[src/rtl/rsp_pkg.sv]
// Shared definitions for mem_reader: default widths and FSM state encoding.
package rsp_pkg;

    localparam int DEF_ADDR_W = 8;
    localparam int DEF_DATA_W = 8;
    localparam int DEF_LEN_W  = 4;

    typedef enum logic [2:0] {
        ST_IDLE = 3'd0,
        ST_REQ  = 3'd1,
        ST_CAP  = 3'd2,
        ST_HOLD = 3'd3,
        ST_DONE = 3'd4
    } state_e;

endpackage

[src/rtl/mem_reader.sv]
// Burst memory reader: issues one read per word and holds each word until the consumer takes it.
// Build option MEM_READER_WRAP_EN lets a burst wrap past the top address instead of rejecting it.
module mem_reader
    import rsp_pkg::*;
#(
    parameter int ADDR_W = DEF_ADDR_W,
    parameter int DATA_W = DEF_DATA_W,
    parameter int LEN_W  = DEF_LEN_W
) (
    input  logic              mem_reader_clk,
    input  logic              mem_reader_rst,
    input  logic              mem_reader_start,
    input  logic [ADDR_W-1:0] mem_reader_base,
    input  logic [LEN_W-1:0]  mem_reader_len,
    output logic [ADDR_W-1:0] mem_reader_mem_addr,
    output logic              mem_reader_mem_rd_en,
    input  logic [DATA_W-1:0] mem_reader_mem_data,
    output logic [DATA_W-1:0] mem_reader_out_data,
    output logic              mem_reader_out_valid,
    input  logic              mem_reader_out_ready,
    output logic              mem_reader_busy,
    output logic              mem_reader_done,
    output logic              mem_reader_err
);

    state_e            state_q, state_d;
    logic [ADDR_W-1:0] addr_q;
    logic [LEN_W-1:0]  cnt_q;
    logic [DATA_W-1:0] out_data_q;
    logic              out_valid_q;
    logic              err_q;

    logic start_seen;
    logic start_bad;
    logic start_ok;
    logic accept;

`ifdef MEM_READER_WRAP_EN
    assign start_bad = 1'b0;
`else
    // One extra bit catches a burst that would run past the top address.
    logic [ADDR_W:0] end_addr;
    assign end_addr  = (ADDR_W+1)'(mem_reader_base) + (ADDR_W+1)'(mem_reader_len);
    assign start_bad = end_addr[ADDR_W];
`endif

    assign start_seen = (state_q == ST_IDLE) && mem_reader_start;
    assign start_ok   = start_seen && !start_bad;

    // Handshake: a word transfers at any rising edge where out_valid and out_ready are
    // both high; out_valid only rises in HOLD, so ready at other times is ignored.
    assign accept = (state_q == ST_HOLD) && mem_reader_out_ready;

    always_ff @(posedge mem_reader_clk) begin
        if (mem_reader_rst) begin
            state_q <= ST_IDLE;
        end else begin
            state_q <= state_d;
        end
    end

    always_comb begin
        state_d = state_q;
        case (state_q)
            ST_IDLE: if (start_ok) state_d = ST_REQ;
            ST_REQ:  state_d = ST_CAP;
            ST_CAP:  state_d = ST_HOLD;
            ST_HOLD: if (accept) state_d = (cnt_q == '0) ? ST_DONE : ST_REQ;
            ST_DONE: state_d = ST_IDLE;
            default: state_d = ST_IDLE;
        endcase
    end

    always_comb begin
        mem_reader_mem_rd_en = (state_q == ST_REQ);
        mem_reader_mem_addr  = mem_reader_mem_rd_en ? addr_q : '0;
        mem_reader_busy      = (state_q != ST_IDLE);
        mem_reader_done      = (state_q == ST_DONE);
        mem_reader_out_data  = out_data_q;
        mem_reader_out_valid = out_valid_q;
        mem_reader_err       = err_q;
    end

    always_ff @(posedge mem_reader_clk) begin
        if (mem_reader_rst) begin
            addr_q      <= '0;
            cnt_q       <= '0;
            out_data_q  <= '0;
            out_valid_q <= 1'b0;
            err_q       <= 1'b0;
        end else begin
            err_q <= start_seen && start_bad;
            if (start_ok) begin
                addr_q <= mem_reader_base;
                cnt_q  <= mem_reader_len;
            end
            if (state_q == ST_CAP) begin
                out_data_q  <= mem_reader_mem_data;
                out_valid_q <= 1'b1;
            end
            if (accept) begin
                out_valid_q <= 1'b0;
                addr_q      <= addr_q + ADDR_W'(1);
                cnt_q       <= cnt_q - LEN_W'(1);
            end
        end
    end

endmodule

[config.mk]
export PLATFORM = asap7
export DESIGN_NAME = mem_reader
export DESIGN_NICKNAME = d
export VERILOG_FILES = /design/src/rtl/rsp_pkg.sv /design/src/rtl/mem_reader.sv
export SDC_FILE = /design/constraint.sdc
export NUM_CORES = 1
export LEC_CHECK = 0
export ABC_AREA = 1
export BUFFER_PORTS_ARGS = -buffer_cell BUFx2_ASAP7_75t_R
export CORE_MARGIN = 1
export CORE_UTILIZATION = 49
export CORNER = BC
export DETAILED_ROUTE_END_ITERATION = 12
export PLACE_DENSITY = 0.83
export SLEW_MARGIN = 10
export SYNTH_ARGS = -nofsm -noshare
export SYNTH_HDL_FRONTEND = slang
export SYNTH_SLANG_ARGS = --single-unit
export TNS_END_PERCENT = 30
[constraint.sdc]
# times in ps, capacitances in fF
create_clock -name mem_reader_clk -period 178 [get_ports mem_reader_clk]
set_input_delay 35.6 -clock mem_reader_clk [delete_from_list [all_inputs] [get_ports mem_reader_clk]]
set_output_delay 35.6 -clock mem_reader_clk [all_outputs]
set_load 2 [all_outputs]
After elaboration in Yosys (flattened, before gate mapping)
Index checks and enable logic that the tools add are counted.

Bits in registers: 25. Input port bits: 24. Output and inout port bits: 21. Logic and storage cells: 35.

Add/sub/neg operators: 3. Equal/unequal tests: 6. Muxes and demuxes: 9. Reductions and logical operators: 11.

Operators by type and width (count): $mux W8 (3); $pmux W3 S4 (1); $add A8 B4 Y9 (1); $mux W3 (3); $add A8 B1 Y8 const B (1); $mux W4 (2); $eq A3 B2 Y1 const B (2); $logic_and A1 B1 Y1 (4); $logic_not A4 Y1 (1); $ne A2 B2 Y1 const B (2); $sub A4 B1 Y4 const B (1); $eq A3 B1 Y1 const B (1); $eq A3 B3 Y1 const B (1); $logic_not A3 Y1 (1); $reduce_bool A3 Y1 (1); $reduce_and A2 Y1 (1); $reduce_bool A2 Y1 (1); $reduce_or A2 Y1 (1); $logic_not A1 Y1 (1).

Depth between registers and ports, before layout
Gate-level depths: netlist of run 1.

Depth in word-level cells: 5. Gate-level depth with buffers: 10. Mapped depth without buffers: 9.

Worst setup path after synthesis of run 1
No wires, ideal clock.

Kind: reg2reg. Start: reg state_q[2]. End: reg cnt_q[2]. Data arrival time: 161.4 ps. Required time: 162.6 ps. Slack: 1.3 ps. Cell stages (with the launch flop): 10. Path buffers: 1. Cells stage by stage: DFFHQNx1 > INVx3 > OR2x6 > NOR2x2 > NAND2x2 > INVx6 > NOR2x2 > BUFx12f > AND2x4 > NOR2x2.

Word-level cells in the longest chain between the ends: 4.

Ends and longest elaborated chain: start, declared (RTL line mem_reader.sv:26) `state_e state_q, state_d;`; start signal, assigned (RTL line mem_reader.sv:58) `state_q <= state_d;`; $logic_not A3 Y1 (RTL line mem_reader.sv:47) `assign start_seen = (state_q == ST_IDLE) && mem_reader_start;`; $logic_and A1 B1 Y1 (RTL line mem_reader.sv:47); $logic_and A1 B1 Y1 (RTL line mem_reader.sv:48) `assign start_ok = start_seen && !start_bad;`; $reduce_bool A2 Y1 (no source line); end signal, assigned (RTL line mem_reader.sv:95) `cnt_q <= mem_reader_len;`; end signal, assigned (RTL line mem_reader.sv:104) `cnt_q <= cnt_q - LEN_W'(1);`; end, declared (RTL line mem_reader.sv:28) `logic [LEN_W-1:0] cnt_q;`.

Parallel ways exist; a longest one is shown, timed or not. A chain may end at the register's enable or synchronous reset.

Worst setup path in the final report of run 1
Start: reg state_q[0]. End: out mem_reader_mem_addr[4].

Word-level cells in the longest chain between the ends: 2.

Ends and longest elaborated chain: $eq A3 B1 Y1 (RTL line mem_reader.sv:75) `mem_reader_mem_rd_en = (state_q == ST_REQ);`; $mux W8 (RTL line mem_reader.sv:76) `mem_reader_mem_addr = mem_reader_mem_rd_en ? addr_q : '0;`; end, declared (RTL line mem_reader.sv:15) `output logic [ADDR_W-1:0] mem_reader_mem_addr,`.

Every way passes these cells.

==> key figures, run 1 <==
Outcome
  • Status: finished with violations
  • Failing checks: negative setup slack

Critical path
  • Type of the worst setup path: reg2out
  • CP startpoint kind: register
  • Max stage delay cell, worst path: DFFHQNx2
  • Crit path arrival time: 157 ps
  • Crit-path cells: INVx2, AND3x4, AND2x2, BUFx3
  • Critical path capture point type: output port
  • CP max stage delay: 53 ps
  • WP data required: 142 ps
  • Worst-path fanout max: 5

STA
  • Worst-margin pin slew: 53.8 ps
  • Min cycle time layout: 193 ps
  • Maximum clock rate: 5190 MHz
  • Clk_skew: 3.72 ps
  • Unrepaired setup endpoints after global routing: true
  • Fin. max-slew vios: 0
  • Slew HR: 83.2%
  • Setup slack after layout: -14.7 ps
  • Fin crit share: 108%
  • Final setup viols: 22
  • Final Hold Viols: 0

Cells and area
  • Nets: 292
  • Ant diodes: 0
  • P&R area growth vs syn: 34.8%
  • Core Util, Final: 69.1%
  • Final Non-Filler Cells: 317
  • Fraction of layout cells with a size suffix above 1: 53.2%
  • Fillers: 264

Die
  • Die Y: 8.99 um
  • Die W: 8.99 um
  • Rows: 25
  • I/O pin cnt: 45
  • Initial Utilization: 51.3%
  • Core area: 46.7 sq um
  • Die area: 80.8 sq um

Synthesis
  • Top cell type by total area after synthesis: DFFHQNx1
  • Mapped Cells: 195
  • Avg Inst Size Synth: 0.123 sq um
  • Ys async rst share: 0%
  • XOR/XNOR Fraction of Synth Area: 3.47%
  • Simple-Gate Fraction of Synth Area: 30.3%
  • Top cells by area, synth: DFFHQNx1 30%, OA21x2 7.7%, NOR2x1 7.3%
  • Post-synth cell types: 34
  • Area share of the largest cell type after synthesis: 30.5%
  • Seq/Total Area, Yosys: 30.5%
  • Ys Warns: 1
  • Combinational family with the most area after synthesis: simple AND/OR/NAND/NOR gates
  • Complex-gate fraction of the synthesized area: 25.1%
  • #FFs+latches synth: 25
  • Post-synthesis adder-cell area fraction: 0%
  • Cell area after synthesis: 23.9 sq um
  • Main synth FF type: DFFHQNx1
  • Mapped Nets: 219

Placed design
  • Hpwl dp: 356 um
  • IO buf count: 44
  • Inst Count DP: 301
  • Place WS: -10.1 ps
  • Routability cong.: 0.501

CTS
  • Clock Tree Root: BUFx2
  • Clock Pin Slew Worst Setup and Hold Paths: 35 ps
  • Clock Latency Late Sink: 39 ps
  • H-tree depth: 1
  • CTS tree: built
  • CTS Sinks: 25
  • Clock Tree Buf Depth: 2
  • Num CTS Buffers: 3
  • Cts-stage hold buffer count: 0

Routing
  • Initial drt markers: 25
  • Drt via density: 5.78
  • Antenna Nets Post-Route: 0
  • Pre-antenna DRT Iters: 2
  • Wire length per cell: 1.54 um
  • Number of remaining DRC errors: 0
  • Routed via count: 1831
  • Final wirelength: 487 um

Pwr
  • Clock power share: 13.5%
  • VDD IR max: 7.64 mV
  • Sw power: 452 uW
  • Gate power share: 56.7%
  • Switch share: 35.8%
  • Flop pwr share: 29.8%
  • Overall Power: 1260 uW
  • P_int: 812 uW
  • Pleak: 0.0226 uW
  • Power Dens Cells: 39200 mW/mm^2

GRT
  • Largest net degree at the start of global routing: 17
  • Total Routing Usage GR: 7.59%
  • Vias in the first global route: 1765
  • Gr ovfl total: 0
  • First-pass GRT wire length: 758 um

Worst hold path
  • Hold WC Path Type: in2reg

Job
  • Max_cap viols: 0
-- registers in the layout, indices dropped and copies added (netlist names) --
name and flops:
mem_reader_out_valid 1, mem_reader_out_data 8, mem_reader_err 1, cnt_q 4
addr_q 8, state_q 3
-- through the flow --
step	hold slack, ps	setup TNS [ps]	cell area [sq um]
after floorplan	35.1	0	23.9
after global placement	36.1	-41.1	29.4
after detailed placement	36.4	-66.9	29.4
after CTS	7.88	-209	31.3
after global routing	5.52	-368	32.3
final	7.69	-244	32.3
-- metal layers --
layer | GRT usage (%) | up-vias | routed length [um]
M1 | - | 766 | -
M2 | 15.1 | 959 | 179
M3 | 15.9 | 73 | 242
M4 | 2.68 | 33 | 38
M5 | 3.13 | 0 | 26
M6 | 0 | 0 | 0
M7 | 0 | - | 0
-- path summary, 6_finish.rpt --
| check | startpoint | endpoint | slack, ps | cells after the start |
|---|---|---|---|---|
| setup / recovery | state_q[0] | mem_reader_mem_addr[4] | -15 | 4 |
| hold reg to reg | addr_q[4] | addr_q[4] | 37 | 1 |
| hold / removal | mem_reader_mem_data[5] | mem_reader_out_data[5] | 8 | 2 |
| setup reg to reg | state_q[2] | cnt_q[3] | -12 | 8 |
-- cells by family (layout without fill, tap and decap cells) --
group | Yosys count | after routing
AND/OR/NAND/NOR | 73 | 74
XOR/XNOR | 5 | 5
AO/OA/AOI/OAI | 55 | 55
flip-flops | 25 | 25
buffers and inverters | 37 | 108
-- layout by cell type (no fill, tap or decap), types with 3 or more instances in the layout --
cell type and n:
DFFHQNx2 3, BUFx3 34, AOI21x1 10, NAND2x2 4, BUFx6f 7, OA21x2 18, INVx1 23, AO21x1 10
AND2x2 15, DFFHQNx1 22, BUFx2 36, AND3x4 3, NOR2x2 6, AND3x1 5, NAND2x1 14, OAI21x1 13
NOR2x1 19
-- worst max-delay path: cells and delay by family (launching register included) --
| kind | cells | cell delay [ps] |
|---|---|---|
| flip-flops | 1 | 53 |
| AND/OR/NAND/NOR | 2 | 38 |
| buffers and inverters | 2 | 26 |
-- power by group through the flow --
stage | Clock (uW) | Combinational, uW | Sequential (uW)
floorplan | 0 | 472 | 378
global placement | 0 | 588 | 380
detailed placement | 0 | 592 | 380
CTS | 170 | 678 | 376
global route | 176 | 743 | 380
finish | 170 | 717 | 376
-- synth_stat cells, types with 3 or more instances --
library cell,number
DFFHQNx1,25
INVx1,25
NOR2x1,20
OA21x2,18
AND2x2,15
NAND2x1,15
OAI21x1,13
AO21x1,10
AOI21x1,10
AND3x1,7
NOR2x2,5
BUFx2,3
NAND2x2,3
-- area by class of cell --
cell class              count  area, sq um  area share [%]
multi-input cells         134         14.7            45.4
flip-flops and latches     25         7.33            22.7
repair buffers             75         6.66            20.7
inverters                  29         1.49            4.61
well taps                  50         1.46            4.52
clock buffers               4        0.656            2.03
-- what timing repair did --
action,in CTS,in global routing
cloned,1,0
endpoints found under the setup margin,21,24
pin swaps,11,4
gates resized for setup,28,6
setup buffers,4,7
No activity file was read; power rests on OpenSTA's default activity.
==> run 2, diff against run 1 <==
--- a/config.mk
+++ b/config.mk
@@ -6,12 +6,12 @@
 export NUM_CORES = 1
 export LEC_CHECK = 0
 export ABC_AREA = 1
-export BUFFER_PORTS_ARGS = -buffer_cell BUFx2_ASAP7_75t_R
 export CORE_MARGIN = 1
-export CORE_UTILIZATION = 49
+export CORE_UTILIZATION = 55
 export CORNER = BC
 export DETAILED_ROUTE_END_ITERATION = 12
-export PLACE_DENSITY = 0.83
+export DONT_BUFFER_PORTS = 1
+export PLACE_DENSITY = 0.81
 export SLEW_MARGIN = 10
 export SYNTH_ARGS = -nofsm -noshare
 export SYNTH_HDL_FRONTEND = slang
==> run 2 against run 1 <==
  * The run still ends with negative setup slack unresolved
  * Wire length decreased by 2.3%
  * Sequential power shrank 2%
  * Via count down 5.5%
  * Clock power about the same
  * Maximum frequency grew 4.0%
  * Clock skew rose by 0.74 ps
  * Critical path type unchanged
  * Largest cell class unchanged
  * Largest power group unchanged
==> key figures, run 2 (synthesis results as in run 1) <==
GRT
  • M3 Track Usage GR: 16.8% (was 15.9%)
  • Gr busiest metal: M2 (was M3)
  • Gr ovfl total: 0 (unchanged)
  • First-pass GRT wire length: 787 um (was 758 um)
  • Vias in the first global route: 1694 (was 1765)
  • Grt M2 use: 17.2% (was 15.1%)
  • Largest net degree at the start of global routing: 17 (unchanged)
  • Total Routing Usage GR: 8.25% (was 7.59%)
  • GR Util M4: 2.52% (was 2.68%)

Routing
  • Initial drt markers: 23 (was 25)
  • Pre-antenna DRT Iters: 4 (was 2)
  • Final wirelength: 476 um (was 487 um)
  • Routed via count: 1730 (was 1831)
  • Drt via density: 6.34 (was 5.78)
  • Antenna Nets Post-Route: 0 (unchanged)
  • Number of remaining DRC errors: 0 (unchanged)
  • Wire length per cell: 1.74 um (was 1.54 um)

Pwr
  • Clock power share: 14.7% (was 13.5%)
  • Flop pwr share: 31.8% (was 29.8%)
  • Sw power: 431 uW (was 452 uW)
  • Switch share: 37.2% (was 35.8%)
  • P_int: 727 uW (was 812 uW)
  • Power Dens Cells: 40500 mW/mm^2 (was 39200 mW/mm^2)
  • Gate power share: 53.5% (was 56.7%)
  • VDD IR max: 8.64 mV (was 7.64 mV)
  • Pleak: 0.0194 uW (was 0.0226 uW)

Die
  • Die area: 73.9 sq um (was 80.8 sq um)
  • Core area: 42.3 sq um (was 46.7 sq um)
  • Rows: 24 (was 25)
  • I/O pin cnt: 45 (unchanged)
  • Die Y: 8.60 um (was 8.99 um)
  • Die W: 8.60 um (was 8.99 um)
  • Initial Utilization: 56.5% (was 51.3%)

STA
  • Setup slack after layout: -7.27 ps (was -14.7 ps)
  • Worst-margin pin slew: 42.0 ps (was 53.8 ps)
  • Final setup viols: 15 (was 22)
  • Clk_skew: 4.46 ps (was 3.72 ps)
  • Fin crit share: 104% (was 108%)
  • Slew HR: 86.9% (was 83.2%)
  • Hold Slack: 0.475 ps (was 7.69 ps)
  • TNS Setup: -78.2 ps (was -244 ps)
  • Min cycle time layout: 185 ps (was 193 ps)
  • Maximum clock rate: 5400 MHz (was 5190 MHz)
  • Final Hold Viols: 0 (unchanged)
  • Fin. max-slew vios: 0 (unchanged)
  • Unrepaired setup endpoints after global routing: true (unchanged)

Critical path
  • CP startpoint kind: register (unchanged)
  • Worst-path fanout max: 5 (unchanged)
  • Crit path arrival time: 150 ps (was 157 ps)
  • Critical path capture point type: output port (unchanged)
  • Crit-path cells: BUFx3, INVx3, AND3x4, AND2x4 (was INVx2, AND3x4, AND2x2, BUFx3)
  • Max stage delay cell, worst path: DFFHQNx1 (was DFFHQNx2)
  • CP max stage delay: 44 ps (was 53 ps)
  • Type of the worst setup path: reg2out (unchanged)
  • WP data required: 142 ps (about the same)

Placed design
  • Routability cong.: 0.520 (was 0.501)
  • DP Area: 25.7 sq um (was 29.4 sq um)
  • IO buf count: 0 (was 44)
  • Hpwl dp: 359 um (was 356 um)
  • Place WS: -12.4 ps (was -10.1 ps)

CTS
  • Clock Tree Root: BUFx2 (unchanged)
  • Clock Latency Late Sink: 39 ps (about the same)
  • H-tree depth: 1 (unchanged)
  • CTS tree: built (unchanged)
  • Num CTS Buffers: 3 (unchanged)
  • CTS Sinks: 25 (unchanged)
  • Clock Pin Slew Worst Setup and Hold Paths: 35 ps (about the same)
  • Clock Tree Buf Depth: 2 (unchanged)

Cells and area
  • Ant diodes: 0 (unchanged)
  • P&R area growth vs syn: 19.6% (was 34.8%)
  • Most frequent cells in the layout: 23 x INVx1, 23 x DFFHQNx1, 20 x NOR2x1 (was 36 x BUFx2, 34 x BUFx3, 23 x INVx1)
  • Post-route cell area: 28.6 sq um (was 32.3 sq um)
  • Fraction of layout cells with a size suffix above 1: 42.7% (was 53.2%)
  • Nets: 250 (was 292)

Outcome
  • Failing checks: negative setup slack (unchanged)
  • Status: finished with violations (unchanged)

Worst hold path
  • Hold WC Path Type: in2reg (unchanged)

Job
  • Max_cap viols: 0 (unchanged)
run 2: cell count changes in the layout (fill, tap and decap cells not counted), sizes merged:
cell and change:
NOR2 +1, BUF -43
run 2: repair_timing:
action                     4_1_cts  5_1_grt
hold buffers                    10        0
setup buffers                    5        2
setup endpoints to repair       18       23
pin swaps                        2        9
hold endpoints to repair        14        0
resized for setup               14        3
gates cloned                     2        0
run 2: metal layers:
metal  vias to the layer above  share of wire, %  wire length [um]
M2                         902                34               162
M4                          36                10                48
M5                           0               6.7                32
M7                           -                 0                 0
M6                           0                 0                 0
M3                         108                49               233
M1                         684                 -                 -
run 2: final timing paths:
kind | from | to | slack [ps] | cells past startpoint
setup reg to reg | state_q[1] | addr_q[1] | -7 | 8
setup / recovery | state_q[0] | mem_reader_mem_addr[3] | -7 | 4
hold / removal | mem_reader_base[6] | addr_q[6] | 0.5 | 2
hold reg to reg | addr_q[4] | addr_q[4] | 38 | 1
run 2: power groups by stage:
stage / Clock, uW / Combinational, uW / Sequential (uW)
after floorplan: 0 / 472 / 378
after global placement: 0 / 524 / 374
after detailed placement: 0 / 533 / 375
after CTS: 169 / 603 / 368
after global routing: 176 / 644 / 372
final: 170 / 620 / 368
run 2: critical path: cells and delay by family (launching register included):
kind	cells	cell delay [ps]
flops	1	44
simple gates	2	40
buf+inv	2	26
run 2: stage by stage:
stage,power [uW],std cells,utilization [%]
after detailed placement,908,250,60.6
after global placement,898,250,60.6
after global routing,1190,273,67.6
after CTS,1140,271,66.8
final,1160,273,67.6
after floorplan,850,195,-
run 2: cell type report:
class	count	area, sq um
clock buffer	4	0.656
inverter	29	1.49
multi-input combinational	135	14.9
tap	48	1.40
fill	224	13.7
timing repair buffer	32	2.83
sequential	25	7.32
==> run 3, diff against run 2 <==
--- a/config.mk
+++ b/config.mk
@@ -6,6 +6,7 @@
 export NUM_CORES = 1
 export LEC_CHECK = 0
 export ABC_AREA = 1
+export CORE_ASPECT_RATIO = 1.75
 export CORE_MARGIN = 1
 export CORE_UTILIZATION = 55
 export CORNER = BC
==> run 3 against run 2 <==
  * The run ends with negative hold slack, negative setup slack unresolved
  * Critical endpoint is now cnt_q[3]
  * Sequential share of layout area is 1.0 points lower
  * Die area is 1.4% higher
  * Highest routed layer unchanged
  * First-iteration DRC count stayed put
==> key figures, run 3 (synthesis results as in run 1) <==
STA
  • Min cycle time layout: 184 ps (was 185 ps)
  • Final setup viols: 17 (was 15)
  • Fin crit share: 103% (was 104%)
  • Unrepaired setup endpoints after global routing: true (unchanged)
  • Fin. max-slew vios: 0 (unchanged)
  • Hold Slack: -14.2 ps (was 0.475 ps)
  • Slew HR: 68.2% (was 86.9%)
  • Maximum clock rate: 5450 MHz (was 5400 MHz)
  • Worst-margin pin slew: 102 ps (was 42.0 ps)
  • Final Hold Viols: 5 (was 0)
  • Setup slack after layout: -5.53 ps (was -7.27 ps)
  • Clk_skew: 4.48 ps (was 4.46 ps)

Cells and area
  • Fraction of layout cells with a size suffix above 1: 46.2% (was 42.7%)
  • Most frequent cells in the layout: 24 x BUFx3, 23 x INVx1, 23 x DFFHQNx1 (was 23 x INVx1, 23 x DFFHQNx1, 20 x NOR2x1)
  • P&R area growth vs syn: 24.5% (was 19.6%)
  • Commonest non-fill, non-tap cell in the layout: BUFx3
  • Nets: 261 (was 250)
  • Ant diodes: 0 (unchanged)

Pwr
  • Sw power: 438 uW (was 431 uW)
  • Pleak: 0.0207 uW (was 0.0194 uW)
  • Flop pwr share: 33.4% (was 31.8%)
  • VDD IR max: 16.3 mV (was 8.64 mV)
  • Switch share: 39.2% (was 37.2%)
  • Power Dens Cells: 37500 mW/mm^2 (was 40500 mW/mm^2)
  • Gate power share: 57.4% (was 53.5%)
  • Clock power share: 9.2% (was 14.7%)
  • P_int: 680 uW (was 727 uW)

Die
  • Die W: 6.99 um (was 8.60 um)
  • Die Y: 10.7 um (was 8.60 um)
  • I/O pin cnt: 45 (unchanged)
  • Die area: 74.9 sq um (was 73.9 sq um)
  • Rows: 32 (was 24)
  • Initial Utilization: 56.4% (was 56.5%)
  • Core area: 42.5 sq um (was 42.3 sq um)

Routing
  • Wire length per cell: 1.70 um (was 1.74 um)
  • Drt via density: 5.89 (was 6.34)
  • M3 wire length: 296 um (was 233 um)
  • DR top layer: M5 (unchanged)
  • Routed via count: 1766 (was 1730)
  • Pre-antenna DRT Iters: 3 (was 4)
  • Initial drt markers: 23 (unchanged)
  • Number of remaining DRC errors: 0 (unchanged)
  • Final wirelength: 509 um (was 476 um)
  • Antenna Nets Post-Route: 0 (unchanged)
  • M2 wire length: 142 um (was 162 um)
  • M4 wire length: 50 um (was 48 um)

Placed design
  • Hpwl dp: 376 um (was 359 um)
  • Place WS: -11.6 ps (was -12.4 ps)
  • IO buf count: 0 (unchanged)
  • Routability cong.: 0.530 (was 0.520)

Critical path
  • CP startpoint: state_q[2] (was state_q[0])
  • CP startpoint kind: register (unchanged)
  • Reg2Reg Setup Slack: -6 ps (was -7 ps)
  • Worst-path fanout max: 7 (was 5)
  • Worst R2R Path Depth: 9 (was 8)
  • Critical path capture point type: register (was output port)
  • Reg2Reg Capture Point: cnt_q[3] (was addr_q[1])
  • Worst r2r src: state_q[2] (was state_q[1])
  • WP data required: 210 ps (was 142 ps)
  • Crit path to: cnt_q[3] (was mem_reader_mem_addr[3])
  • Crit path arrival time: 215 ps (was 150 ps)
  • Type of the worst setup path: reg2reg (was reg2out)

CTS
  • Clock Tree Buf Depth: 2 (unchanged)
  • CTS tree: built (unchanged)
  • Num CTS Buffers: 3 (unchanged)
  • Cts-stage hold buffer count: 10 (unchanged)
  • Clock Pin Slew Worst Setup and Hold Paths: 36 ps (was 35 ps)
  • Clock Latency Late Sink: 39 ps (about the same)
  • CTS Sinks: 25 (unchanged)
  • H-tree depth: 1 (unchanged)
  • Clock Tree Root: BUFx2 (unchanged)

GRT
  • Largest net degree at the start of global routing: 17 (unchanged)
  • Vias in the first global route: 1797 (was 1694)
  • First-pass GRT wire length: 803 um (was 787 um)
  • Total Routing Usage GR: 8.24% (was 8.25%)
  • Gr ovfl total: 0 (unchanged)

Outcome
  • Status: finished with violations (unchanged)
  • Failing checks: negative hold slack, negative setup slack (was negative setup slack)

Job
  • Max_cap viols: 0 (unchanged)

Worst hold path
  • Hold WC Path Type: in2reg (unchanged)
-- run 3: metal layers --
metal | track usage, % | up-vias
M3 | 20.3 | 99
M4 | 3.10 | 21
M6 | 0 | 0
M1 | - | 703
M7 | 0 | -
M2 | 13.6 | 943
M5 | 2.35 | 0
-- run 3: power groups by stage --
stage	registers, uW	logic (uW)	clock network (uW)
2_1_floorplan	378	472	0
3_3_place_gp	378	509	0
3_5_place_dp	380	520	0
4_1_cts	371	623	104
5_1_grt	377	665	109
6_report	373	642	103
-- run 3: per-stage QoR --
stage          cells  total power [uW]  cell area (sq um)  setup TNS (ps)  util, %
3_5_place_dp     263               900               25.9           -56.3     61.1
2_1_floorplan    195               850               23.9               0        -
6_report         300              1120               29.8           -44.6     70.2
3_3_place_gp     263               887               25.9           -33.2     61.1
4_1_cts          293              1100               29.0           -31.1     68.2
5_1_grt          300              1150               29.8            -164     70.2
-- run 3: repair_timing --
item | CTS | global route
endpoints found under the hold margin | 14 | 5
endpoints found under the setup margin | 19 | 24
setup buffers | 13 | 6
pin swaps | 6 | 10
resized for setup | 13 | 4
gates cloned | 3 | 1
-- run 3: final cells by class --
cell class              count  area (sq um)
well taps                  64          1.87
repair inverters            1        0.0875
clock inverters             1         0.117
flip-flops and latches     25          7.32
fillers                   195          12.7
repair buffers             43          3.97
clock buffers               3         0.219
inverters                  29          1.50
multi-input cells         134          14.7
-- run 3: critical path, cell delays in order, from the launching register on --
cell      delay [ps]
DFFHQNx2          55
INVx3              9
OR2x6             18
NOR2x2             9
NAND2x2           19
BUFx6f            21
AND2x4            14
AO21x1            12
OAI21x1            8
NOR2x1            10
-- run 3: worst min-delay path by stage --
| stage | slack [ps] | depth (start not counted) | endpoint | from |
|---|---|---|---|---|
| floorplan | 35 | 1 | addr_q[4] | addr_q[4] |
| global placement | 31 | 1 | addr_q[7] | mem_reader_rst |
| detailed placement | 31 | 1 | addr_q[6] | mem_reader_rst |
| CTS | -14 | 1 | addr_q[6] | mem_reader_rst |
| global route | -16 | 1 | addr_q[6] | mem_reader_rst |
| finish | -14 | 1 | addr_q[6] | mem_reader_rst |
